<file path="src/rtl/sr_sipo_deframer_pkg.sv">
// Shared definitions for the serial deframer and its upstream PISO stage.
package sr_sipo_deframer_pkg;

   typedef enum logic {
      ST_IDLE  = 1'b0,
      ST_SHIFT = 1'b1
   } state_e;

   localparam int unsigned DEFAULT_WIDTH = 4;

   function automatic int unsigned cnt_width(input int unsigned w);
      return $clog2(w + 1);
   endfunction

endpackage

</file>
<file path="src/rtl/sipo_hold_reg.sv">
// One-entry output buffer with valid/ready handshake and sticky overrun flag.
module sipo_hold_reg
   import sr_sipo_deframer_pkg::*;
#(
   parameter int unsigned WIDTH = DEFAULT_WIDTH
) (
   input  logic             clk,
   input  logic             reset,
   input  logic             load_i,
   input  logic [WIDTH-1:0] data_i,
   input  logic             ready_i,
   input  logic             ovr_clr_i,
   output logic [WIDTH-1:0] data_o,
   output logic             valid_o,
   output logic             ovr_o
);

   logic [WIDTH-1:0] data_q, data_d;
   logic             valid_q, valid_d;
   logic             ovr_q, ovr_d;
   logic             drain, accept, drop;

   always_comb begin
      drain  = valid_q & ready_i;
      accept = load_i & (~valid_q | drain);
      drop   = load_i & ~accept;

      data_d  = data_q;
      valid_d = valid_q;
      if (accept) begin
         data_d  = data_i;
         valid_d = 1'b1;
      end else if (drain) begin
         valid_d = 1'b0;
      end

      // A drop in the same cycle as a clear leaves the flag set.
      ovr_d = ovr_q;
      if (drop) begin
         ovr_d = 1'b1;
      end else if (ovr_clr_i) begin
         ovr_d = 1'b0;
      end
   end

   always_ff @(posedge clk or negedge reset) begin
      if (!reset) begin
         data_q  <= '0;
         valid_q <= 1'b0;
         ovr_q   <= 1'b0;
      end else begin
         data_q  <= data_d;
         valid_q <= valid_d;
         ovr_q   <= ovr_d;
      end
   end

   assign data_o  = data_q;
   assign valid_o = valid_q;
   assign ovr_o   = ovr_q;

endmodule

</file>
<file path="src/rtl/sr_sipo_deframer.sv">
// Serial-in parallel-out deframer: aligns on frame_start, assembles WIDTH-bit words.
module sr_sipo_deframer
   import sr_sipo_deframer_pkg::*;
#(
   parameter int unsigned WIDTH      = DEFAULT_WIDTH,
   parameter bit          MSB_FIRST  = 1'b1,
   parameter bit          CONTINUOUS = 1'b1
) (
   input  logic                           clk,
   input  logic                           reset,
   input  logic                           serial_in,
   input  logic                           serial_en,
   input  logic                           frame_start,
   output logic [WIDTH-1:0]               data_out,
   output logic                           data_valid,
   input  logic                           data_ready,
   output logic                           overrun,
   input  logic                           overrun_clr,
   output logic                           frame_err,
   output logic [cnt_width(WIDTH)-1:0]    bit_count
);

   localparam int unsigned    CW       = cnt_width(WIDTH);
   localparam logic [CW-1:0]  LAST_CNT = CW'(WIDTH - 1);
   localparam logic [CW-1:0]  ONE_CNT  = CW'(1);

   state_e           state_q, state_d;
   logic [WIDTH-1:0] shreg_q, shreg_d;
   logic [CW-1:0]    cnt_q, cnt_d;
   logic             ferr_q, ferr_d;
   logic             word_done;
   logic [WIDTH-1:0] word;

   function automatic logic [WIDTH-1:0] shift_in(input logic [WIDTH-1:0] cur, input logic b);
      if (MSB_FIRST) return {cur[WIDTH-2:0], b};
      else           return {b, cur[WIDTH-1:1]};
   endfunction

   always_comb begin
      state_d   = state_q;
      shreg_d   = shreg_q;
      cnt_d     = cnt_q;
      ferr_d    = 1'b0;
      word_done = 1'b0;
      word      = shift_in(shreg_q, serial_in);

      case (state_q)
         ST_IDLE: begin
            if (frame_start) begin
               state_d = ST_SHIFT;
               shreg_d = serial_en ? shift_in('0, serial_in) : '0;
               cnt_d   = serial_en ? ONE_CNT : '0;
            end
         end
         ST_SHIFT: begin
            // Completion takes priority over resync; a coincident frame_start
            // keeps us framed so the following bit opens the next word.
            if (serial_en && cnt_q == LAST_CNT) begin
               word_done = 1'b1;
               shreg_d   = '0;
               cnt_d     = '0;
               state_d   = (CONTINUOUS || frame_start) ? ST_SHIFT : ST_IDLE;
            end else if (frame_start) begin
               ferr_d  = (cnt_q != '0);
               shreg_d = serial_en ? shift_in('0, serial_in) : '0;
               cnt_d   = serial_en ? ONE_CNT : '0;
            end else if (serial_en) begin
               shreg_d = word;
               cnt_d   = cnt_q + ONE_CNT;
            end
         end
         default: state_d = ST_IDLE;
      endcase
   end

   always_ff @(posedge clk or negedge reset) begin
      if (!reset) begin
         state_q <= ST_IDLE;
         shreg_q <= '0;
         cnt_q   <= '0;
         ferr_q  <= 1'b0;
      end else begin
         state_q <= state_d;
         shreg_q <= shreg_d;
         cnt_q   <= cnt_d;
         ferr_q  <= ferr_d;
      end
   end

   assign bit_count = cnt_q;
   assign frame_err = ferr_q;

   sipo_hold_reg #(
      .WIDTH (WIDTH)
   ) u_hold (
      .clk       (clk),
      .reset     (reset),
      .load_i    (word_done),
      .data_i    (word),
      .ready_i   (data_ready),
      .ovr_clr_i (overrun_clr),
      .data_o    (data_out),
      .valid_o   (data_valid),
      .ovr_o     (overrun)
   );

endmodule

</file>
<file path="config.mk">
export PLATFORM = ihp-sg13g2
export DESIGN_NAME = sr_sipo_deframer
export DESIGN_NICKNAME = d
export VERILOG_FILES = /design/src/rtl/sr_sipo_deframer_pkg.sv /design/src/rtl/sipo_hold_reg.sv /design/src/rtl/sr_sipo_deframer.sv
export SDC_FILE = /design/constraint.sdc
export NUM_CORES = 1
export LEC_CHECK = 0
export ABC_AREA = 1
export ABC_CLOCK_PERIOD_IN_PS = 1500
export CORE_AREA = 17 17 80 83
export CTS_CLUSTER_DIAMETER = 50
export DETAILED_ROUTE_END_ITERATION = 12
export DIE_AREA = 0 0 97 100
export DONT_BUFFER_PORTS = 1
export PLACE_DENSITY = 0.49
export SKIP_CTS_REPAIR_TIMING = 1
export SLEW_MARGIN = 20
export SYNTH_ARGS = -nofsm -noshare
export SYNTH_HDL_FRONTEND = slang
export SYNTH_SLANG_ARGS = --single-unit
</file>
<file path="constraint.sdc">
create_clock -name clk -period 1.5 [get_ports clk]
set_input_delay 0.15 -clock clk [delete_from_list [all_inputs] [get_ports clk]]
set_output_delay 0.15 -clock clk [all_outputs]
set_load 0.03 [all_outputs]
</file>
# --- Yosys cells after proc, flatten, opt, wreduce, memory -nomap -nowiden ---
# Index checks and enable logic that the tools add are counted.
word_totals:
  regBits: 14
  in_bits: 7
  elab_cells: 46
op_classes:
  n_addsub: 1
  n_eq_ne: 3
  mux: 23
  bitwise: 7
  n_reduce_logical: 5
op_table:
  columns: ["op", "n"]
  rows:
  - ["3-bit 2-to-1 mux", 8]
  - ["1-bit 2-to-1 mux", 12]
  - ["3-bit case mux with 2 select lines", 2]
  - ["4-bit by 3-bit != test with 1-bit output (second input constant)", 1]
  - ["2-bit nonzero test", 2]
  - ["3-bit by 1-bit adder with 3-bit output (second input constant)", 1]
  - ["1-bit AND", 3]
  - ["3-bit by 2-bit equality test with 1-bit output (second input constant)", 1]
  - ["1-bit inverter", 3]
  - ["3-bit nonzero test", 1]
  - ["2-bit != test (second input constant)", 1]
  - ["1-bit case mux with 2 select lines", 1]
  - ["2-bit AND reduction", 1]
  - ["1-bit logical AND", 1]
  - ["1-bit OR", 1]

# --- Longest topological paths before layout ---
# Gate-level depths: netlist of run 1.
logic_depth:
  word_depth: 8
  mapped_depth: 6
  depth_no_buf: 6

# --- By module ---
# A second synthesis of run 1 with hierarchy kept.
unflattened:
  cells_unflattened: 77
  hier_area_um2: 1215.6
by_module_without_submodules:
  columns: ["module", "n_inst", "cells_per_inst", "area_per_inst_um2"]
  rows:
  - ["sr_sipo_deframer", 1, 52, 763.9]
  - ["sipo_hold_reg", 1, 25, 451.8]

# --- Worst setup path before layout of run 1 ---
# OpenSTA, ideal clock, no wires.
synth_timing:
  path_type: "reg-to-reg"
  start: "reg cnt_q[0] (netlist: bit_count[0])"
  end: "reg u_hold.data_q[0] (netlist: u_hold.data_o[0])"
  setup_time_ps: 120
  arrival_time_ps: 722
  required_ps: 1380
  setup_slack_ps: 658
  path_stages_with_launch: 6
  n_path_buf: 0
  synth_period_minus_slack_ps: 842
  cell_sequence: "dfrbpq_1 > nand2_2 > nor2b_2 > nand3_1 > nand2_1 > nand2_1"
synth_via:
  elab_chain_cells: 5
synth_rtl:
  columns: ["item", "line", "source"]
  rows:
  - ["from (decl)", "sr_sipo_deframer.sv:29", "logic [CW-1:0] cnt_q, cnt_d;"]
  - ["from (signal assigned)", "sr_sipo_deframer.sv:85", "cnt_q <= cnt_d;"]
  - ["3-bit by 2-bit equality test with 1-bit output", "sr_sipo_deframer.sv:58", "if (serial_en && cnt_q == LAST_CNT) begin"]
  - ["1-bit logical AND", "sr_sipo_deframer.sv:58", null]
  - ["1-bit 2-to-1 mux", "sr_sipo_deframer.sv:58", null]
  - ["1-bit 2-to-1 mux", "sr_sipo_deframer.sv:47", "case (state_q)"]
  - ["1-bit AND", "sipo_hold_reg.sv:25", "accept = load_i & (~valid_q | drain);"]
  - ["to (signal assigned)", "sipo_hold_reg.sv:52", "data_q <= data_d;"]
  - ["to (decl)", "sipo_hold_reg.sv:18", "logic [WIDTH-1:0] data_q, data_d;"]
# Every way passes these cells.
# A chain may end at the register's enable or synchronous reset.

# --- Worst setup path in the final report of run 1 ---
layout_timing:
  start: "reg cnt_q[0] (netlist: bit_count[0])"
  end: "reg u_hold.data_q[2] (netlist: u_hold.data_o[2])"
# The elaborated chain is that of the path after synthesis.

==> results of run 1 <==
[registers in the layout, summed over array words and instances (netlist names)]
signal          count
frame_err           1
state_q             1
u_hold.ovr_o        1
u_hold.valid_o      1
bit_count           3
u_hold.data_o       4
shreg_q             3
[synthesized netlist by cell type (all sizes together)]
library cell  count  area share
nor3              3       0.023
nand2            24        0.16
dfrbpq           14        0.59
a21oi             4       0.031
inv               8       0.039
o21ai             2       0.016
nor2              4       0.025
nor4              1      0.0094
nand4             4       0.037
nand2b            2       0.016
nor2b             4       0.034
nand3             3       0.023
[routing by layer]
layer	track usage	vias to the layer above	wire length [um]
Metal1	-	257	-
Metal5	0	-	0
Metal4	0	0	15
Metal3	0.0490	4	893
Metal2	0.0741	210	987
[through the flow]
stage	utilization	std cells	setup slack (ns)	hold WS, ns
2_1_floorplan	-	73	0.658	0.208
3_3_place_gp	0.308	73	0.524	0.218
3_5_place_dp	0.308	73	0.490	0.214
4_1_cts	0.315	76	0.471	0.0213
5_1_grt	0.315	76	0.360	0.00919
6_report	0.315	76	0.488	0.0239
[final cells by class]
| class | instances | area [sq um] |
|---|---|---|
| clock buffers | 3 | 27.2 |
| fillers | 259 | 2580 |
| inverters | 8 | 45.4 |
| multi-input cells | 51 | 432 |
| flip-flops and latches | 14 | 686 |
[power by group through the flow]
stage / clock network [mW] / logic, mW / registers (mW)
after floorplan: 0 / 0.0508 / 0.655
after global placement: 0 / 0.0608 / 0.669
after detailed placement: 0 / 0.0604 / 0.669
after CTS: 0.116 / 0.0608 / 0.658
after global routing: 0.130 / 0.0709 / 0.661
final: 0.112 / 0.0599 / 0.654
[how the worst max path moves through the flow]
stage,to,slack [ns],depth (start not counted)
3_5_place_dp,u_hold.data_o[2],0.49,5
6_report,u_hold.data_o[2],0.49,5
2_1_floorplan,u_hold.data_o[0],0.66,5
5_1_grt,u_hold.data_o[2],0.36,5
4_1_cts,u_hold.data_o[2],0.47,5
3_3_place_gp,u_hold.data_o[2],0.52,5
[logic make-up after synthesis]
logic type,synth area share
AND/OR/NAND/NOR,0.324
buffers and inverters,0.0390
flip-flops,0.590
AO/OA/AOI/OAI,0.0468
==> impl_results.md, run 1 <==
* H-tree depth at 1
* Sequential fraction of the synthesis area at 0.590
* # DRC at 0
* CTS clk-pin slew, worst paths at 0.08 ns
* Hold Path Origin: frame_start
* Post-synthesis cell type count at 15
* Post-Route WL at 1900 um
* Layout area overhead at 2.34%
* Worst-skew pair later-pin latency at 0.17 ns
* Gr ovfl total at 0
* Cell mode on critical path: nand2_1
* CP Class: register to register
* Hold path depth at 1
* Hold Path End: bit_count[2]
* Initial Util at 0.308
* Avg WL per Cell at 24.9 um
* Post-placement cell area at 1160 sq um
* Die Wd at 97 um
* Vias in the first global route at 476
* Post-Syn Area at 1160 sq um
* Min cycle time layout at 1.01 ns
* CP Cell Sequence: nand2_2, nor2b_2, nand3_1, nand2_1, nand2_1
* Skew final at 0.00219 ns
* Pwr Density at 694 nW/um^2
* Die footprint at 9700 sq um
* Most common cell after layout, fill and taps aside: nand2_1
* Worst setup path startpoint: bit_count[0]
* Die extent in y at 100 um
* Vias at 471
* Finished Cell Area at 1190 sq um
* Max-fanout violation count at 0
* Drt initial violations at 44
* Largest net degree at the start of global routing at 15
* Syn Area/Cell at 15.9 sq um
* Sw Pwr at 184 uW
* Register share of total power at 0.791
* Hold Path Class: input pin to register
* R2R setup slack at 0.49 ns
* Core area at 3770 sq um
* Syn Nets at 80
* P_int at 642 uW
* CTS max path bufs at 2
* Most frequent cells in the layout: nand2_1 (22), dfrbpq_1 (14), inv_1 (7)
* GP Congestion at 0.449
* CP arrival at 1.08 ns
* TritonCTS Buffers at 3
* Iteration count of the initial detailed-routing pass at 4
* Share of layout cells above drive strength 1 at 0.0921
* Fin nets at 85
* WP buf/inv at 0
* RSZ-0062 raised after global routing: false
* Clock sinks at 14
* IO Port Bufs at 0
* Pleak at 164 nW
* Least-Margin Pin Slew at 0.231 ns
* Critical R2R Launch: bit_count[0]
* Final Hold Fails at 0
* Clk root buf: buf_2
* Slew Limit Fails at 0
* Setup TNS at 0 ns
* GRT Overall Usage at 0.0299
* CP peak stage delay at 0.34 ns
* Final setup vio count at 0
* Crit-path leading delay family: simple AND/OR/NAND/NOR gates
* Tap cells at 0
* Detail-routed via count per cell at 6.20
* First-pass GRT wire length at 2990 um
* Max-Cap Viols at 0
* Peak supply drop at 0.00527 V
* Fmax at 988 MHz
* Crit-path max FO at 6
* CP required at 1.57 ns
* Critical Path End Type: register
* FF-to-FF End: u_hold.data_o[2]
* YS warnings at 1
* Antenna Nets Post-Route at 0
* FF-to-FF path depth at 5
* Critical-path top delay cell: dfrbpq_1
* Clock network power share at 0.136
* Combinational share of power at 0.073
* Status: finished, final reports clean
* Slew Limit Headroom at 0.908
* Initial antenna violation count at 0
* #FFs+latches synth at 14
* Overall Power at 826 uW
* I/O pins at 17
* # diodes at 0
* FP Rows at 16
* TritonCTS clock tree: built
* Sw frac at 0.223
* Tcrit/Tclk final at 0.675
* Worst setup SP type: register
* Hpwl dp at 1480 um
* Gate Count Post-Synth at 73
Power figures use the tool's default switching activity.
==> run 2: changes to the inputs <==
--- a/config.mk
+++ b/config.mk
@@ -5,14 +5,14 @@
 export SDC_FILE = /design/constraint.sdc
 export NUM_CORES = 1
 export LEC_CHECK = 0
-export ABC_AREA = 1
-export ABC_CLOCK_PERIOD_IN_PS = 1500
+export ABC_AREA = 0
+export ABC_CLOCK_PERIOD_IN_PS = 900
 export CORE_AREA = 17 17 80 83
 export CTS_CLUSTER_DIAMETER = 50
 export DETAILED_ROUTE_END_ITERATION = 12
 export DIE_AREA = 0 0 97 100
 export DONT_BUFFER_PORTS = 1
-export PLACE_DENSITY = 0.49
+export PLACE_DENSITY = 0.48
 export SKIP_CTS_REPAIR_TIMING = 1
 export SLEW_MARGIN = 20
 export SYNTH_ARGS = -nofsm -noshare
==> constraint.sdc (replaced) <==
create_clock -name clk -period 0.9 [get_ports clk]
set_input_delay 0.09 -clock clk [delete_from_list [all_inputs] [get_ports clk]]
set_output_delay 0.09 -clock clk [all_outputs]
set_load 0.03 [all_outputs]
==> run 2 against run 1 <==
The run now ends with max-fanout violations unresolved. Clock power is 86% higher. Clock skew shrank 0.0017 ns. Global-route usage is 0.25 points higher. Non-clock buffer count increased by 9. Critical endpoint is now u_hold.data_o[3]. Synthesized area shrank 5.5%. Combinational power grew 110%. Sequential cell count unchanged.
==> impl_results.md, run 2 <==
* Commonest cells in the netlist: dfrbpq_1 (14), a21oi_1 (5), nand2_1 (5) (was nand2_1 (22), dfrbpq_1 (14), inv_1 (7))
* # DRC at 0 (unchanged)
* Most common cell after layout, fill and taps aside: dfrbpq_1 (was nand2_1)
* Layout area overhead at 11.4% (was 2.34%)
* Critical Path End Type: register (unchanged)
* Fmax at 1210 MHz (was 988 MHz)
* Post-Route WL at 1930 um (was 1900 um)
* CP required at 0.97 ns (was 1.57 ns)
* TritonCTS clock tree: built (unchanged)
* Gr ovfl total at 0 (unchanged)
* Peak supply drop at 0.00545 V (was 0.00527 V)
* Predominant post-synthesis flop cell: dfrbpq_1 (unchanged)
* Top cells by area, synth: dfrbpq_1 (62%), mux2_1 (6.6%), a21oi_1 (4.1%) (was dfrbpq_1 (59%), nand2_1 (14%), nand4_1 (3.7%))
* Post-synth top area share at 0.624 (was 0.590)
* IO Port Bufs at 0 (unchanged)
* Count leader, synth: dfrbpq_1 (was nand2_1)
* Drt initial violations at 27 (was 44)
* Die footprint at 9700 sq um (unchanged)
* Post-Syn Area at 1100 sq um (was 1160 sq um)
* Max-fanout violation count at 1 (was 0)
* Post-synthesis cell type count at 19 (was 15)
* Iteration count of the initial detailed-routing pass at 4 (unchanged)
* #FFs+latches synth at 14 (unchanged)
* Hold Path Class: input pin to register (unchanged)
* Initial antenna violation count at 0 (unchanged)
* Crit-path max FO at 4 (was 6)
* Worst Setup Slack, final at 0.0769 ns (was 0.488 ns)
* Vias in the first global route at 443 (was 476)
* Vias at 420 (was 471)
* Max-Cap Viols at 0 (unchanged)
* Setup TNS at 0 ns (unchanged)
* Die extent in y at 100 um (unchanged)
* First-pass GRT wire length at 3140 um (was 2990 um)
* CP Class: register to register (unchanged)
* Syn Area/Cell at 20.4 sq um (was 15.9 sq um)
* Skew final at 0.000485 ns (was 0.00219 ns)
* Metal3 wire len at 979 um (was 893 um)
* Tcrit/Tclk final at 0.915 (was 0.675)
* Fin nets at 75 (was 85)
* Slew Limit Fails at 0 (unchanged)
* CP peak stage delay at 0.20 ns (was 0.34 ns)
* Critical-path top delay cell: dfrbpq_2 (was dfrbpq_1)
* Avg WL per Cell at 28.8 um (was 24.9 um)
* Clk root buf: buf_2 (unchanged)
* FILL cells at 256 (was 259)
* Setup WS pre-CTS at 0.0733 ns (was 0.490 ns)
* WL Metal4 at 50 um (was 15 um)
* GP Congestion at 0.468 (was 0.449)
* Slew Limit Headroom at 0.841 (was 0.908)
* Post-synth top area cell: dfrbpq_1 (unchanged)
* Core area at 3770 sq um (unchanged)
* Metal2 WL at 897 um (was 987 um)
* Pleak at 162 nW (was 164 nW)
* TritonCTS Buffers at 3 (unchanged)
* Clock sinks at 14 (unchanged)
* Least-Margin Pin Slew at 0.399 ns (was 0.231 ns)
* YS warnings at 1 (unchanged)
* H-tree depth at 1 (unchanged)
* Max reg flops at 4 (unchanged)
* Worst-skew pair later-pin latency at 0.18 ns (was 0.17 ns)
* Largest net degree at the start of global routing at 15 (unchanged)
* Placed insts at 61 (was 73)
* I/O pins at 17 (unchanged)
* Initial Util at 0.291 (was 0.308)
* Final Hold Fails at 0 (unchanged)
* Share of layout cells above drive strength 1 at 0.149 (was 0.0921)
* Pwr Density at 1100 nW/um^2 (was 694 nW/um^2)
* Worst setup SP type: register (unchanged)
* Detail-routed via count per cell at 6.27 (was 6.20)
* CP Cell Sequence: nand3b_1, nor3_2, mux2_1 (was nand2_2, nor2b_2, nand3_1, nand2_1, nand2_1)
* Antenna Nets Post-Route at 0 (unchanged)
* CP arrival at 0.90 ns (was 1.08 ns)
* R2R setup slack at 0.08 ns (was 0.49 ns)
* CTS max path bufs at 2 (unchanged)
* Hpwl dp at 1510 um (was 1480 um)
* RSZ-0062 raised after global routing: false (unchanged)
* Syn Nets at 61 (was 80)
* Hold WS at 0.0121 ns (was 0.0239 ns)
* Sequential fraction of the synthesis area at 0.624 (was 0.590)
* Gate Count Post-Synth at 54 (was 73)
* GRT Overall Usage at 0.0323 (was 0.0299)
* Tap cells at 0 (unchanged)
* Finished Core Util at 0.325 (was 0.315)
* Failing checks: max-fanout violations
* Min cycle time layout at 0.823 ns (was 1.01 ns)
* FP Rows at 16 (unchanged)
* Final cell count without fillers at 67 (was 76)
* # diodes at 0 (unchanged)
* Die Wd at 97 um (unchanged)
* Status: complete, but fails checks (was finished, final reports clean)
* Final setup vio count at 0 (unchanged)
* CTS clk-pin slew, worst paths at 0.08 ns (about the same)
* Most frequent cells in the layout: dfrbpq_1 (11), buf_1 (7), nand2_1 (5), a21oi_1 (5) (was nand2_1 (22), dfrbpq_1 (14), inv_1 (7))
[run 2: cell count changes in the layout (fill, tap and decap cells not counted), moves of 3 or more]
cell,previous run,this run
buf_1,0,7
inv_1,7,2
dfrbpq_2,0,3
nor2_1,4,1
dfrbpq_1,14,11
nand2_1,22,5
mux2_1,0,4
[run 2: cells by family (layout without fill, tap and decap cells)]
kind of cell / count (synthesis) / in the layout / share of synthesized area
simple gates: 24 / 24 / 0.213
compound gates: 9 / 9 / 0.0743
xor+xnor: 1 / 1 / 0.0132
buf+inv: 2 / 15 / 0.00990
mux: 4 / 4 / 0.0660
flops: 14 / 14 / 0.624
[run 2: area by class of cell]
class | count | area (sq um) | share of cell area
inverter | 2 | 10.9 | 0.00889
timing repair buffer | 9 | 85.3 | 0.0696
sequential | 14 | 691 | 0.564
multi-input combinational | 38 | 403 | 0.329
clock buffer | 4 | 34.5 | 0.0281
[run 2: power by group]
group	internal, mW	switching, mW	total [mW]
sequential	0.936	0.0856	1.02
clock	0.0797	0.129	0.208
combinational	0.0612	0.0625	0.124
[run 2: worst max-delay path, delay by kind of cell (launching register included)]
family,cells,cell delay (ns)
simple gates,2,0.31
flops,1,0.20
mux,1,0.20
[run 2: final timing paths]
check                             start               end  cells after the start
max reg2reg                bit_count[2]  u_hold.data_o[3]                      3
max in group asynchronous         reset  u_hold.data_o[3]                      1
min reg2reg                  shreg_q[2]        shreg_q[2]                      2
min                           serial_en        shreg_q[0]                      2
min in group asynchronous         reset      bit_count[1]                      1
max                        bit_count[2]  u_hold.data_o[3]                      3
[run 2: through the flow]
stage	total power, mW	instance area, sq um
after floorplan	1.12	1100
after global placement	1.16	1160
after detailed placement	1.16	1160
after CTS	1.35	1190
after global routing	1.41	1220
final	1.35	1220
[run 2: metal layers]
metal / vias up / part of all wire / track usage
Metal5: - / 0 / 0
Metal4: 0 / 0.026 / 0
Metal3: 8 / 0.51 / 0.0585
Metal2: 186 / 0.47 / 0.0725
Metal1: 226 / - / -
==> run 3: changes to the inputs <==
--- a/config.mk
+++ b/config.mk
@@ -8,6 +8,7 @@
 export ABC_AREA = 0
 export ABC_CLOCK_PERIOD_IN_PS = 900
 export CORE_AREA = 17 17 80 83
+export CTS_BUF_LIST = sg13g2_buf_2
 export CTS_CLUSTER_DIAMETER = 50
 export DETAILED_ROUTE_END_ITERATION = 12
 export DIE_AREA = 0 0 97 100
==> run 3 against run 2 <==
The flow still finishes with violations (max-fanout violations). Global-route usage about the same. Non-clock buffer count is the same. Clock-buffer cell count did not move. Worst setup slack better by 0.0045 ns. Via count grew 0.71%. Largest cell class unchanged.
==> impl_results.md, run 3 (synthesis results as in run 2) <==
* Post-Route WL at 1940 um (was 1930 um)
* Hold Path End: shreg_q[0] (unchanged)
* Least-Margin Pin Slew at 0.406 ns (was 0.399 ns)
* Register share of total power at 0.748 (was 0.755)
* Clk root buf: buf_2 (unchanged)
* Die Wd at 97 um (unchanged)
* R2R setup slack at 0.08 ns (about the same)
* Pwr Density at 1110 nW/um^2 (was 1100 nW/um^2)
* Worst-skew pair later-pin latency at 0.18 ns (about the same)
* Final setup vio count at 0 (unchanged)
* CP required at 0.98 ns (was 0.97 ns)
* Hold path depth at 2 (unchanged)
* Initial antenna violation count at 0 (unchanged)
* Hpwl dp at 1510 um (unchanged)
* Vias at 423 (was 420)
* Tcrit/Tclk final at 0.909 (was 0.915)
* TritonCTS clock tree: built (unchanged)
* P_int at 1.08 mW (about the same)
* Final Hold Fails at 0 (unchanged)
* Clock sinks at 14 (unchanged)
* FP Rows at 16 (unchanged)
* Most common cell after layout, fill and taps aside: dfrbpq_1 (unchanged)
* Sequential cell area at 691 sq um (unchanged)
* Crit-path max FO at 4 (unchanged)
* Die extent in y at 100 um (unchanged)
* Drt initial violations at 30 (was 27)
* Final cell count without fillers at 67 (unchanged)
* Layout area overhead at 11.6% (was 11.4%)
* Tap cells at 0 (unchanged)
* Hold WS at 0.00992 ns (was 0.0121 ns)
* Pleak at 162 nW (about the same)
* FILL cells at 257 (was 256)
* Failing checks: max-fanout violations (unchanged)
* FF-to-FF End: u_hold.data_o[3] (unchanged)
* Critical R2R Launch: bit_count[2] (unchanged)
* Fmax at 1220 MHz (was 1210 MHz)
* Worst setup SP type: register (unchanged)
* Sw Pwr at 280 uW (was 277 uW)
* CTS clk-pin slew, worst paths at 0.08 ns (about the same)
* Max reg flops at 4 (unchanged)
* Status: complete, but fails checks (unchanged)
* Iteration count of the initial detailed-routing pass at 4 (unchanged)
* Hold Path Class: input pin to register (unchanged)
* Combinational share of power at 0.091 (about the same)
* TritonCTS Buffers at 3 (unchanged)
* GRT Overall Usage at 0.0322 (was 0.0323)
* First-pass GRT wire length at 3130 um (was 3140 um)
* Detail-routed via count per cell at 6.31 (was 6.27)
* Sw frac at 0.205 (was 0.204)
* Avg WL per Cell at 29.0 um (was 28.8 um)
* CP Class: register to register (unchanged)
* GP Congestion at 0.468 (unchanged)
* Core area at 3770 sq um (unchanged)
* Vias in the first global route at 439 (was 443)
* Fin nets at 75 (unchanged)
* Area used by multi-input combinational logic at 403 sq um (unchanged)
* Largest net degree at the start of global routing at 15 (unchanged)
* Initial Util at 0.291 (unchanged)
* Share of layout cells above drive strength 1 at 0.164 (was 0.149)
* Max-fanout violation count at 1 (unchanged)
* Most frequent cells in the layout: dfrbpq_1 (11), buf_1 (6), nand2_1 (5), a21oi_1 (5), buf_2 (5) (was dfrbpq_1 (11), buf_1 (7), nand2_1 (5), a21oi_1 (5))
* RSZ-0062 raised after global routing: false (unchanged)
* CTS max path bufs at 2 (unchanged)
* # diodes at 0 (unchanged)
* I/O pins at 17 (unchanged)
* Min cycle time layout at 0.819 ns (was 0.823 ns)
* Slew Limit Fails at 0 (unchanged)
* Peak supply drop at 0.00546 V (was 0.00545 V)
* Hold Path Origin: serial_en (unchanged)
* # DRC at 0 (unchanged)
* Clock network power share at 0.162 (was 0.154)
* Slew Limit Headroom at 0.838 (was 0.841)
* Max-Cap Viols at 0 (unchanged)
* Gr ovfl total at 0 (unchanged)
* IO Port Bufs at 0 (unchanged)
* Die footprint at 9700 sq um (unchanged)
* Antenna Nets Post-Route at 0 (unchanged)
* Skew final at 0.00288 ns (was 0.000485 ns)
* Critical Path End Type: register (unchanged)
* Placed insts at 61 (unchanged)
* FF-to-FF path depth at 3 (unchanged)
* CP arrival at 0.90 ns (about the same)
* H-tree depth at 1 (unchanged)
-- run 3: cell count changes in the layout (fill, tap and decap cells not counted) --
| cell | delta |
|---|---|
| buf_1 | -1 |
| buf_2 | +1 |
-- run 3: worst max-delay path: stages (launching register included) --
cell and delay (ns):
dfrbpq_2 0.20, nand3b_1 0.12, nor3_2 0.19, mux2_1 0.20
-- run 3: power groups by stage --
stage          clock, mW  sequential (mW)  combinational, mW
2_1_floorplan          0             1.05             0.0667
3_5_place_dp           0             1.05              0.113
5_1_grt            0.252             1.03              0.138
6_report           0.221             1.02              0.124
4_1_cts            0.223             1.03              0.110
3_3_place_gp           0             1.05              0.109
-- run 3: metal layers --
layer / vias to the layer above / wire [um] / share of wire / GRT usage
Metal1: 226 / - / - / -
Metal2: 189 / 909 / 0.47 / 0.0725
Metal3: 8 / 980 / 0.51 / 0.0581
Metal4: 0 / 50 / 0.026 / 0
Metal5: - / 0 / 0 / 0
-- run 3: worst max-delay path by stage --
stage / start / end / slack, ns / cells past startpoint
6_report: bit_count[2] / u_hold.data_o[3] / 0.08 / 3
5_1_grt: bit_count[2] / u_hold.data_o[0] / 0.005 / 3
4_1_cts: bit_count[0] / bit_count[1] / 0.05 / 4
3_5_place_dp: bit_count[0] / bit_count[1] / 0.07 / 4
3_3_place_gp: bit_count[0] / bit_count[1] / 0.08 / 4
2_1_floorplan: bit_count[0] / u_hold.data_o[0] / -0.05 / 3
-- run 3: final cells by class --
cell class                 count  area share
timing repair buffer           9      0.0695
inverter                       2     0.00888
sequential                    14       0.564
multi-input combinational     38       0.328
clock buffer                   4      0.0296
-- run 3: per-stage QoR --
| step | area (sq um) | setup slack [ns] | total power, mW | TNS, ns | util |
|---|---|---|---|---|---|
| 2_1_floorplan | 1100 | -0.0476 | 1.12 | -0.190 | - |
| 3_3_place_gp | 1160 | 0.0790 | 1.16 | 0 | 0.306 |
| 3_5_place_dp | 1160 | 0.0733 | 1.16 | 0 | 0.306 |
| 4_1_cts | 1190 | 0.0516 | 1.36 | 0 | 0.316 |
| 5_1_grt | 1230 | 0.00501 | 1.42 | 0 | 0.325 |
| 6_report | 1230 | 0.0815 | 1.37 | 0 | 0.325 |
